<file path="src/rtl/riscv_pkg.sv">
// Shared core types: fetch bundle carried from fetch into the decode queue.
package riscv_pkg;

  localparam int XLEN = 32;
  localparam logic [31:0] NOP_INSTR = 32'h0000_0013;

  typedef struct packed {
    logic [XLEN-1:0] addr;
    logic [XLEN-1:0] instr;
    logic            pred_taken;
  } fetch_entry_t;

endpackage

</file>
<file path="src/rtl/fetch_queue.sv">
// Fetch-to-decode decoupling FIFO with mispredict/fence flush.
// Optional same-cycle pass-through when empty: FETCH_QUEUE_BYPASS_EN.
module fetch_queue
  import riscv_pkg::*;
#(
  parameter int DEPTH  = 4,
  parameter int XLEN_I = 32
) (
  input  logic                       clk,
  input  logic                       rst,
  input  logic                       flush,
  input  logic                       in_valid,
  output logic                       in_ready,
  input  logic [XLEN_I-1:0]          in_addr,
  input  logic [XLEN_I-1:0]          in_instr,
  input  logic                       in_pred_taken,
  output logic                       out_valid,
  input  logic                       out_ready,
  output logic [XLEN_I-1:0]          out_addr,
  output logic [XLEN_I-1:0]          out_instr,
  output logic                       out_pred_taken,
  output logic [$clog2(DEPTH):0]     count
);

  localparam int PW = $clog2(DEPTH);
  localparam int CW = PW + 1;

  fetch_entry_t mem_q [DEPTH];
  fetch_entry_t head;

  logic [PW-1:0] wptr_q, wptr_d;
  logic [PW-1:0] rptr_q, rptr_d;
  logic [CW-1:0] cnt_q, cnt_d;
  logic          empty, full;
  logic          byp, push, pop;

  assign empty = (cnt_q == '0);
  assign full  = (cnt_q == CW'(DEPTH));

`ifdef FETCH_QUEUE_BYPASS_EN
  assign byp = rst && empty && in_valid && !flush;
`else
  assign byp = 1'b0;
`endif

  assign in_ready  = !rst || (!full && !flush);
  assign out_valid = rst && ((!empty && !flush) || byp);

  // A bypassed entry consumed downstream never touches storage.
  assign push = rst && in_valid && !full && !flush
                && !(byp && out_ready);
  assign pop  = !empty && !flush && out_ready;

  assign head = mem_q[rptr_q];

  always_comb begin
    out_addr       = '0;
    out_instr      = '0;
    out_pred_taken = 1'b0;
    if (byp) begin
      out_addr       = in_addr;
      out_instr      = in_instr;
      out_pred_taken = in_pred_taken;
    end else if (out_valid) begin
      out_addr       = head.addr;
      out_instr      = head.instr;
      out_pred_taken = head.pred_taken;
    end
  end

  always_comb begin
    wptr_d = wptr_q + PW'(push);
    rptr_d = rptr_q + PW'(pop);
    cnt_d  = cnt_q + CW'(push) - CW'(pop);
    if (flush) begin
      wptr_d = '0;
      rptr_d = '0;
      cnt_d  = '0;
    end
  end

  always_ff @(posedge clk or negedge rst) begin
    if (!rst) begin
      wptr_q <= '0;
      rptr_q <= '0;
      cnt_q  <= '0;
    end else begin
      wptr_q <= wptr_d;
      rptr_q <= rptr_d;
      cnt_q  <= cnt_d;
    end
  end

  always_ff @(posedge clk) begin
    if (push) begin
      mem_q[wptr_q] <= '{addr:       in_addr,
                         instr:      in_instr,
                         pred_taken: in_pred_taken};
    end
  end

  assign count = cnt_q;

endmodule

</file>
<file path="config.mk">
export PLATFORM = asap7
export DESIGN_NAME = fetch_queue
export DESIGN_NICKNAME = d
export VERILOG_FILES = /design/src/rtl/riscv_pkg.sv /design/src/rtl/fetch_queue.sv
export SDC_FILE = /design/constraint.sdc
export NUM_CORES = 1
export LEC_CHECK = 0
export BUFFER_PORTS_ARGS = -buffer_cell BUFx2_ASAP7_75t_R
export CAP_MARGIN = 30
export CORE_ASPECT_RATIO = 0.7
export CORE_MARGIN = 1
export CORE_UTILIZATION = 35
export CORNER = TC
export DETAILED_ROUTE_END_ITERATION = 8
export GPL_ROUTABILITY_DRIVEN = 0
export PLACE_DENSITY_LB_ADDON = 0.2
export SLEW_MARGIN = 5
export SYNTH_ARGS = -nofsm -noshare
export SYNTH_HDL_FRONTEND = slang
export SYNTH_SLANG_ARGS = --single-unit
</file>
<file path="constraint.sdc">
# times in ps, capacitances in fF
create_clock -name clk -period 830 [get_ports clk]
set_input_delay 41.5 -clock clk [delete_from_list [all_inputs] [get_ports clk]]
set_output_delay 41.5 -clock clk [all_outputs]
set_load 5 [all_outputs]
</file>
==> metrics.cfg, run 1 <==
[run_status]
status = finished, final reports clean

[timing]
fin_crit_sh_pct = 61.1
tns_ps = 0
hold_slack_ps = 8.52
clock.fmax_mhz = 1970
min_period_ps = 507
maxSlewViolCount = 0
relSlewSlack_pct = 21.9
final_hold_viol_count = 0
worst_slew_pin_slew_ps = 250
rsz0062_at_grt = no
skew_ps = 8.04
finalSetupViolations = 0

[placement]
hpwl_um = 1930
place_area_um2 = 186
port-buffer-count = 139
dp.cells = 1619

[pwr]
peakVddDrop_mv = 2.59
switchingPower_uw = 436
internal_power_uw = 1050
p_seq_share_pct = 45.3
power_frac_comb_pct = 35.3
leakage_uw = 0.179
switching_share_pct = 29.4
power.density_mw_per_mm2 = 7300
clkPwrFrac_pct = 19.4

[clocking]
cts-root-buf = BUFx8
numCtsBuffers = 16
cts_buffer_depth = 3
clk_pin_slew_ps = 16
cts_tree = done
cts_setup_buffers = 0
htree_levels = 1
clock_latency_ps = 86
cts_sinks = 267

[worst_hold_path]
hold_path_class = input port to flip-flop
whs_endpoint = rptr_q[0]
holdPathStages = 4
worstHoldStart = out_ready

[run]
cap_violations = 0

[die]
die_h_um = 21.0
coreArea_um2 = 503
die_w_um = 29.1
start_util_pct = 35.7
die_area_um2 = 609
row_count = 69
pin_count = 140

[critical_path]
ff2ff_setup_slack_ps = 390
cp-start-kind = flip-flop
cp_max_fo = 110
critical_path_class = flip-flop to primary output
arrival_ps = 466
crit_required_ps = 789
reg2reg_from = count[0]
critPathCaptureType = primary output
r2r_cells = 6
r2r-end = mem_q[1][35]

[global_routing]
grt_max_degree = 131
overflow = 0
grt_pass1_wl_um = 5590
first_global_vias = 11000
track_usage_pct = 6.93

[yosys]
ys_async_sr_fraction_pct = 2.62
ys_types = 28
seq_area_frac_synth_pct = 43.7
yosys_register_bits = 267
synthesis.area_um2 = 180
syn_area_per_cell_um2 = 0.129
postSynthCellCount = 1397
synthFlopType = DFFHQNx1
yosysWarnings = 1

[final_layout]
instances_no_fill = 1798
diodes = 0
area_growth_pct = 13.1
final_nets = 1686
stdcell_area_um2 = 203
drive_above_1_share_pct = 39.0
multi_input_area_um2 = 83.8
fillCellCount = 2549
final_util_pct = 40.4
seqCellArea_um2 = 78.5

[route]
drt_iter0_markers = 277
first_pass_iters = 6
drc_errors = 0
wirelength_um = 3570
viasPerCell = 6.60
ant_nets = 0
wl_per_cell_um = 1.99
vias = 11900

[final cells by class]
type / count / share of cell area [%]
tie: 7 / 0.151
timing repair buffer: 302 / 11.3
multi-input combinational: 880 / 41.3
clock inverter: 2 / 0.0717
tap: 173 / 2.48
sequential: 267 / 38.6
inverter: 141 / 3.08
clock buffer: 26 / 3.05
[per-layer routing]
metal  up-vias  track usage (%)  wire length, um
M7           -                0                0
M6           0                0                0
M5           2             1.33              117
M4         121             1.72              217
M3         411             12.9             1540
M2        6341             17.9             1700
M1        4992                -                -
[cell usage after synthesis, drive strengths merged, types with 2 or more instances]
| library cell | instances | area share [%] |
|---|---|---|
| AND3 | 7 | 0.41 |
| AND4 | 3 | 0.19 |
| AO21 | 198 | 9.9 |
| BUF | 108 | 6.2 |
| DFFASRHQN | 7 | 1.5 |
| DFFHQN | 260 | 42 |
| INV | 141 | 3.5 |
| NAND2 | 196 | 9.5 |
| NOR2 | 199 | 9.7 |
| NOR3 | 2 | 0.18 |
| OA21 | 133 | 7.6 |
| OA211 | 130 | 8.4 |
| OAI21 | 2 | 0.13 |
| OR3 | 4 | 0.20 |
| OR4 | 2 | 0.11 |
| XNOR2 | 2 | 0.18 |
[metrics by stage]
stage | power (uW) | setup slack [ps]
detailed placement | 1200 | 407
global route | 1540 | 289
finish | 1480 | 323
floorplan | 1130 | 484
CTS | 1490 | 341
global placement | 1200 | 409
[worst max-delay path, cell delays in order (launching register included)]
cell and delay [ps]:
DFFASRHQNx1 123, BUFx10 71, OA211x2 72, OA21x2 26, BUFx2 27
[layout by cell type, fill, tap and decap left out]
cell,netlist,layout
INVx1,138,137
OR3x1,3,3
NOR2x1,199,199
TIEHIx1,1,7
OR4x1,2,2
OAI21x1,2,2
BUFx16f,0,15
INVx4,1,1
OA211x2,130,130
AO21x1,168,168
OA21x2,133,133
BUFx10,0,6
DFFHQNx1,260,260
BUFx8,0,3
INVx3,0,2
DFFASRHQNx1,7,7
AND2x2,1,1
FAx1,1,1
AND3x1,6,6
AO21x2,30,30
AND4x2,2,2
BUFx6f,7,3
NAND2x1,196,196
XNOR2x2,2,2
BUFx3,27,6
OR3x2,1,1
AND4x1,1,1
BUFx2,62,292
INVx2,2,3
BUFx4f,0,3
NOR3x1,2,2
AND3x4,1,1
[power by group through the flow]
stage	logic (uW)	clock network, uW	registers, uW
detailed placement	513	0	685
global route	553	306	678
finish	524	288	672
global placement	511	0	686
CTS	527	295	673
floorplan	453	0	679
[how the worst max path moves through the flow]
stage	start	endpoint	slack (ps)	cells past startpoint
after CTS	rptr_q[1]	out_addr[11]	341	5
after global routing	rptr_q[1]	out_addr[9]	289	4
after floorplan	count[1]	count[2]	484	9
final	rptr_q[1]	out_addr[10]	323	4
after detailed placement	flush	mem_q[1][33]	407	6
after global placement	flush	mem_q[1][33]	409	6
[repair_timing]
action | CTS | global route
hold buffers | 150 | 0
hold endpoints to repair | 273 | 0
resized for setup | 0 | 0
[registers in the layout (all words and copies together) (netlist names)]
signal,count
mem_q,260
rptr_q,2
wptr_q,2
count,3
[cells by family after synthesis]
group | after synthesis | synth area share (%)
flops | 267 | 43.7
compound gates | 463 | 26.0
simple gates | 414 | 20.4
other cells | 1 | 0.0243
xor+xnor | 2 | 0.179
buf+inv | 249 | 9.63
fa+ha+maj | 1 | 0.114
(Power assumes the default switching activity.)
==> run 2, diff against run 1 <==
==> constraint.sdc (replaced) <==
# times in ps, capacitances in fF
create_clock -name clk -period 480 [get_ports clk]
set_input_delay 24 -clock clk [delete_from_list [all_inputs] [get_ports clk]]
set_output_delay 24 -clock clk [all_outputs]
set_load 5 [all_outputs]
==> run 2 against run 1 <==
  * The flow now finishes with violations (slew limit, setup timing)
  * Wire length is 2.1% higher
  * Setup slack worse by 330 ps
  * Combinational power is 81% higher
  * Cell count is 6.8% higher
  * Hold slack worse by 5.0 ps
  * Clock skew is 0.51 ps higher
  * Sequential share of layout area is 1.8 points lower
  * Clock-buffer cell count is 4 lower
  * Critical path type unchanged
==> metrics.cfg, run 2 (synthesis gave the netlist of run 1 again) <==
[run_status]
status = complete, but fails checks  ; was finished, final reports clean
violations = slew limit, setup timing

[global_routing]
track_usage_pct = 7.09  ; was 6.93%
first_global_vias = 11800  ; was 11000
grt_pass1_wl_um = 5760  ; was 5590 um
grt_max_degree = 153  ; was 131
overflow = 0  ; unchanged

[critical_path]
critical_path_class = flip-flop to primary output  ; unchanged
ff2ff_setup_slack_ps = 115  ; was 390 ps
reg2reg_from = count[0]  ; unchanged
cp-start-kind = flip-flop  ; unchanged
max_stage_delay_ps = 91  ; was 123 ps
cp_slowest_cell = OA211x2  ; was DFFASRHQNx1
r2r_cells = 7  ; was 6
cp_max_fo = 110  ; unchanged
arrival_ps = 458  ; was 466 ps
crit_required_ps = 456  ; was 789 ps
r2r-end = mem_q[2][34]  ; was mem_q[1][35]
critPathCaptureType = primary output  ; unchanged
crit_chain = BUFx10 -> OA211x2 -> OA21x2 -> BUFx2  ; unchanged

[final_layout]
diodes = 0  ; unchanged
fillCellCount = 2532  ; was 2549
area_growth_pct = 18.7  ; was 13.1%
largest_reg_flops = 260  ; unchanged
layout_common_cells = BUFx2 (409), DFFHQNx1 (260), NOR2x1 (199)  ; was BUFx2 (292), DFFHQNx1 (260), NOR2x1 (199)
instances_no_fill = 1920  ; was 1798
final_nets = 1811  ; was 1686
drive_above_1_share_pct = 43.3  ; was 39.0%
final_util_pct = 42.4  ; was 40.4%
layout_commonest_cell = BUFx2  ; unchanged
top_register = mem_q  ; unchanged

[die]
start_util_pct = 35.7  ; unchanged
die_h_um = 21.0  ; unchanged
coreArea_um2 = 503  ; unchanged
pin_count = 140  ; unchanged
row_count = 69  ; unchanged
die_w_um = 29.1  ; unchanged
die_area_um2 = 609  ; unchanged

[route]
first_pass_iters = 4  ; was 6
wl_per_cell_um = 1.90  ; was 1.99 um
viasPerCell = 6.56  ; was 6.60
vias = 12600  ; was 11900
drt_iter0_markers = 240  ; was 277
drc_errors = 0  ; unchanged
wirelength_um = 3650  ; was 3570 um
ant_nets = 0  ; unchanged

[clocking]
numCtsBuffers = 16  ; unchanged
cts_tree = done  ; unchanged
cts_sinks = 267  ; unchanged
htree_levels = 1  ; unchanged
cts_buffer_depth = 3  ; unchanged
clock_latency_ps = 86  ; about the same
clk_pin_slew_ps = 18  ; was 16 ps
cts-root-buf = BUFx8  ; unchanged
cts_resized = 0  ; unchanged
cts_setup_buffers = 0  ; unchanged

[timing]
worst_slew_pin_slew_ps = 354  ; was 250 ps
relSlewSlack_pct = -10.8  ; was 21.9%
skew_ps = 8.54  ; was 8.04 ps
fin_ws_ps = -2.41  ; was 323 ps
finalSetupViolations = 3  ; was 0
fin_crit_sh_pct = 101
clock.fmax_mhz = 2070
maxSlewViolCount = 40  ; was 0
final_hold_viol_count = 0  ; unchanged
rsz0062_at_grt = no  ; unchanged
min_period_ps = 482

[placement]
dp.cells = 1625  ; was 1619
port-buffer-count = 139  ; unchanged
hpwl_um = 2050  ; was 1930 um

[worst_hold_path]
holdPathStages = 4  ; unchanged
hold_path_class = input port to flip-flop  ; unchanged
worstHoldStart = in_addr[3]  ; was out_ready
whs_endpoint = mem_q[2][36]  ; was rptr_q[0]

[pwr]
power.density_mw_per_mm2 = 12200  ; was 7300 mW/mm^2
leakage_uw = 0.193  ; was 0.179 uW
peakVddDrop_mv = 4.07  ; was 2.59 mV

[run]
cap_violations = 0  ; unchanged

[run 2: stage by stage]
step                      setup WS [ps]  setup TNS [ps]  hold WS (ps)  total power (uW)  instance area [um^2]
after floorplan                     134               0          2.84              1960                   180
after global placement              123               0          25.6              2070                   187
after detailed placement            122               0          26.2              2070                   187
after CTS                          78.9               0         0.352              2620                   213
after global routing               31.2               0         0.358              2700                   213
final                             -2.41           -3.98          3.55              2610                   213
[run 2: metal layers]
layer | routed length [um] | track usage, %
M4 | 210 | 1.76
M6 | 0 | 0
M2 | 1720 | 18.2
M5 | 125 | 1.45
M3 | 1590 | 13.2
M7 | 0 | 0
[run 2: worst max path at each step]
| stage | startpoint | to | slack, ps | cells past startpoint |
|---|---|---|---|---|
| 6_report | rptr_q[1] | out_addr[10] | -2 | 4 |
| 3_5_place_dp | count[1] | count[2] | 122 | 9 |
| 3_3_place_gp | count[1] | count[2] | 123 | 9 |
| 5_1_grt | rptr_q[1] | out_addr[10] | 31 | 4 |
| 2_1_floorplan | count[1] | count[2] | 134 | 9 |
| 4_1_cts | rptr_q[0] | out_addr[3] | 79 | 4 |
[run 2: cell type report]
class	count	area [um^2]	share of cell area (%)
clock buffers	22	5.95	2.79
clock inverters	3	0.539	0.253
inverters	141	6.25	2.93
multi-input cells	880	83.8	39.3
flip-flops and latches	267	78.5	36.8
well taps	173	5.04	2.37
tie cells	7	0.306	0.144
repair buffers	427	32.8	15.4
[run 2: repair_timing]
| item | 4_1_cts | 5_1_grt |
|---|---|---|
| hold buffers | 269 | 0 |
| endpoints found under the hold margin | 274 | 0 |
| setup endpoints to repair | 0 | 0 |
[run 2: power breakdown]
group          switching [uW]  internal, uW
Sequential                155          1000
Clock                     234           265
Combinational             380           569
[run 2: critical path: cells and delay by family (launching register included)]
kind,cells,cell delay [ps]
AO/OA/AOI/OAI,2,119
flip-flops,1,75
buffers and inverters,2,70
==> run 3, diff against run 2 <==
--- a/config.mk
+++ b/config.mk
@@ -5,6 +5,7 @@
 export SDC_FILE = /design/constraint.sdc
 export NUM_CORES = 1
 export LEC_CHECK = 0
+export ABC_AREA = 1
 export BUFFER_PORTS_ARGS = -buffer_cell BUFx2_ASAP7_75t_R
 export CAP_MARGIN = 30
 export CORE_ASPECT_RATIO = 0.7
==> run 3 against run 2 <==
  * The flow finishes with violations (hold timing)
  * Critical path depth up 1
  * First-iteration DRC count is 34% lower
  * Clock skew about the same
  * Largest power group unchanged
  * Fmax grew 13%
  * Setup slack better by 56 ps
  * Critical endpoint is now out_addr[12]
  * Die area is 1.7% higher
  * Sequential power increased by 5%
  * Hold slack got worse by 4.0 ps
==> metrics.cfg, run 3 <==
[final_layout]
layout_commonest_cell = BUFx2  ; unchanged
layout_common_cells = BUFx2 (323), OAI21x1 (264), DFFHQNx1 (260)  ; was BUFx2 (409), DFFHQNx1 (260), NOR2x1 (199)
diodes = 0  ; unchanged
drive_above_1_share_pct = 33.5  ; was 43.3%
largest_reg_flops = 260  ; unchanged
top_register = mem_q  ; unchanged
final_util_pct = 41.1  ; was 42.4%
fillCellCount = 2563  ; was 2532
area_growth_pct = 15.8  ; was 18.7%
final_nets = 1610  ; was 1811

[die]
pin_count = 140  ; unchanged
die_area_um2 = 620  ; was 609 um^2
coreArea_um2 = 515  ; was 503 um^2
row_count = 70  ; was 69
start_util_pct = 35.5  ; was 35.7%
die_w_um = 29.3  ; was 29.1 um
die_h_um = 21.1  ; was 21.0 um

[clocking]
numCtsBuffers = 16  ; unchanged
clock_latency_ps = 86  ; about the same
htree_levels = 1  ; unchanged
cts_sinks = 267  ; unchanged
cts_setup_buffers = 0  ; unchanged
clk_pin_slew_ps = 22  ; was 18 ps
cts-root-buf = BUFx8  ; unchanged
cts_resized = 0  ; unchanged
cts_tree = done  ; unchanged
cts_buffer_depth = 3  ; unchanged

[yosys]
synth_top_area_cell = DFFHQNx1  ; unchanged
ys_async_sr_fraction_pct = 2.62  ; unchanged
ys_top_cells_by_area = DFFHQNx1 (41%), OAI21x1 (17%), NAND2x1 (10%)  ; was DFFHQNx1 (42%), NOR2x1 (9.7%), NAND2x1 (9.5%)
synthFlopType = DFFHQNx1  ; unchanged
ys_types = 24  ; was 28
seq_area_frac_synth_pct = 42.9  ; was 43.7%
synth_most_common_cell = OAI21x1  ; was DFFHQNx1
synthesis.area_um2 = 183  ; was 180 um^2
yosysWarnings = 1  ; unchanged
syn_area_per_cell_um2 = 0.145  ; was 0.129 um^2
synth_top_area_share_pct = 41.4  ; was 42.2%
synth_common_cells = OAI21x1 (264), DFFHQNx1 (260), NAND2x1 (214)  ; was DFFHQNx1 (260), NOR2x1 (199), NAND2x1 (196)
yosys_register_bits = 267  ; unchanged
postSynthCellCount = 1261  ; was 1397

[timing]
fin_crit_sh_pct = 88.8  ; was 101%
rsz0062_at_grt = no  ; unchanged
min_period_ps = 426  ; was 482 ps
final_hold_viol_count = 1  ; was 0
maxSlewViolCount = 0  ; was 40
worst_slew_pin_slew_ps = 210  ; was 354 ps
clock.fmax_mhz = 2350  ; was 2070 MHz
finalSetupViolations = 0  ; was 3
skew_ps = 8.52  ; was 8.54 ps
hold_slack_ps = -0.420  ; was 3.55 ps
tns_ps = 0  ; was -3.98 ps
relSlewSlack_pct = 34.3  ; was -10.8%

[global_routing]
first_global_vias = 11400  ; was 11800
overflow = 0  ; unchanged
grt_max_degree = 131  ; was 153
grt_pass1_wl_um = 5960  ; was 5760 um
track_usage_pct = 7.30  ; was 7.09%

[pwr]
peakVddDrop_mv = 4.38  ; was 4.07 mV
power.density_mw_per_mm2 = 11400  ; was 12200 mW/mm^2
leakage_uw = 0.202  ; was 0.193 uW

[critical_path]
crit_start = count[1]  ; was rptr_q[1]
r2r_cells = 9  ; was 7
cp_max_fo = 27  ; was 110
cp-start-kind = flip-flop  ; unchanged
crit_required_ps = 456  ; about the same
ff2ff_setup_slack_ps = 111  ; was 115 ps
cp-endpoint = out_addr[12]  ; was out_addr[10]
reg2reg_from = count[1]  ; was count[0]
arrival_ps = 402  ; was 458 ps
r2r-end = mem_q[0][9]  ; was mem_q[2][34]
critical_path_class = flip-flop to primary output  ; unchanged
critPathCaptureType = primary output  ; unchanged

[run]
cap_violations = 0  ; unchanged

[route]
dr_wl_m4_um = 210  ; unchanged
wl_per_cell_um = 2.17  ; was 1.90 um
drt_iter0_markers = 158  ; was 240
vias = 12000  ; was 12600
wirelength_um = 3740  ; was 3650 um
wl_m3_um = 1660  ; was 1590 um
first_pass_iters = 3  ; was 4
wl_m2_um = 1750  ; was 1720 um
top_layer_used = M5  ; unchanged
viasPerCell = 6.97  ; was 6.56
ant_nets = 0  ; unchanged
drc_errors = 0  ; unchanged

[placement]
hpwl_um = 2370  ; was 2050 um
port-buffer-count = 139  ; unchanged

[run_status]
status = complete, but fails checks  ; unchanged
violations = hold timing  ; was slew limit, setup timing

[worst_hold_path]
hold_path_class = input port to flip-flop  ; unchanged

==> run 3: changes by cell type in the layout (fill, tap and decap cells not counted), sizes merged, moves of 70 or more <==
cell	change
INV	-133
OA211	-129
NOR2	-189
AOI21	+133
OAI21	+262
NAND2	+70
==> run 3: through the flow <==
step	cell area (um^2)	std cells	hold WS, ps	power, uW	worst slack [ps]
floorplan	183	1267	2.84	1800	181
global placement	192	1516	27.6	1910	121
detailed placement	192	1516	27.3	1910	116
CTS	212	1719	0.00380	2450	51.8
global route	212	1724	0.300	2510	28.0
finish	212	1724	-0.420	2430	53.8
==> run 3: layout make-up <==
cell class	instances	area (um^2)	area share [%]
well taps	176	5.13	2.42
clock buffers	26	6.66	3.14
multi-input cells	878	93.0	43.8
inverters	9	0.481	0.227
tie cells	7	0.306	0.144
flip-flops and latches	267	78.5	37.0
repair buffers	360	27.9	13.2
clock inverters	1	0.0729	0.0344
==> run 3: routing by layer <==
layer / up-vias / track usage, %
M7: - / 0
M6: 0 / 0
M5: 0 / 1.43
M4: 104 / 1.57
M3: 428 / 13.4
M2: 6661 / 19.4
M1: 4819 / -
==> run 3: worst max-delay path, stage by stage (launching register included) <==
cell and delay [ps]:
DFFASRHQNx1 79, NAND2x1 32, OA211x2 74, BUFx6f 51, OA21x2 30, BUFx2 27
==> run 3: how the worst min path moves through the flow <==
stage	from	to	slack, ps	cells past startpoint
6_report	in_addr[13]	mem_q[2][46]	-0.4	5
2_1_floorplan	rst	count[0]	3	0
3_5_place_dp	rst	count[0]	27	1
4_1_cts	in_instr[21]	mem_q[0][22]	0.004	5
3_3_place_gp	rst	count[1]	28	1
5_1_grt	in_instr[3]	mem_q[1][4]	0.3	5
==> run 3: power breakdown <==
group	total (uW)	internal, uW	switching [uW]	leakage, uW
sequential	1220	1040	175	0.0590
clock	524	290	234	0.0103
combinational	685	300	385	0.132
total	2430	1630	794	0.202
==> run 3: logic make-up (layout without fill, tap and decap cells) <==
family / after synthesis / after routing / share of synthesized area, %
AOI/OAI and AO/OA: 595 / 595 / 35.3
xor gates and xnor gates: 2 / 2 / 0.175
adders and majority gates: 1 / 1 / 0.112
buffers and inverters: 115 / 396 / 6.32
DFF: 267 / 267 / 42.9
other: 1 / 7 / 0.0239
and+or+nand+nor: 280 / 280 / 15.2
==> run 3: repair_timing <==
action / in CTS / in global routing
endpoints found under the setup margin: 0 / 0
endpoints found under the hold margin: 274 / 7
hold buffers: 176 / 5
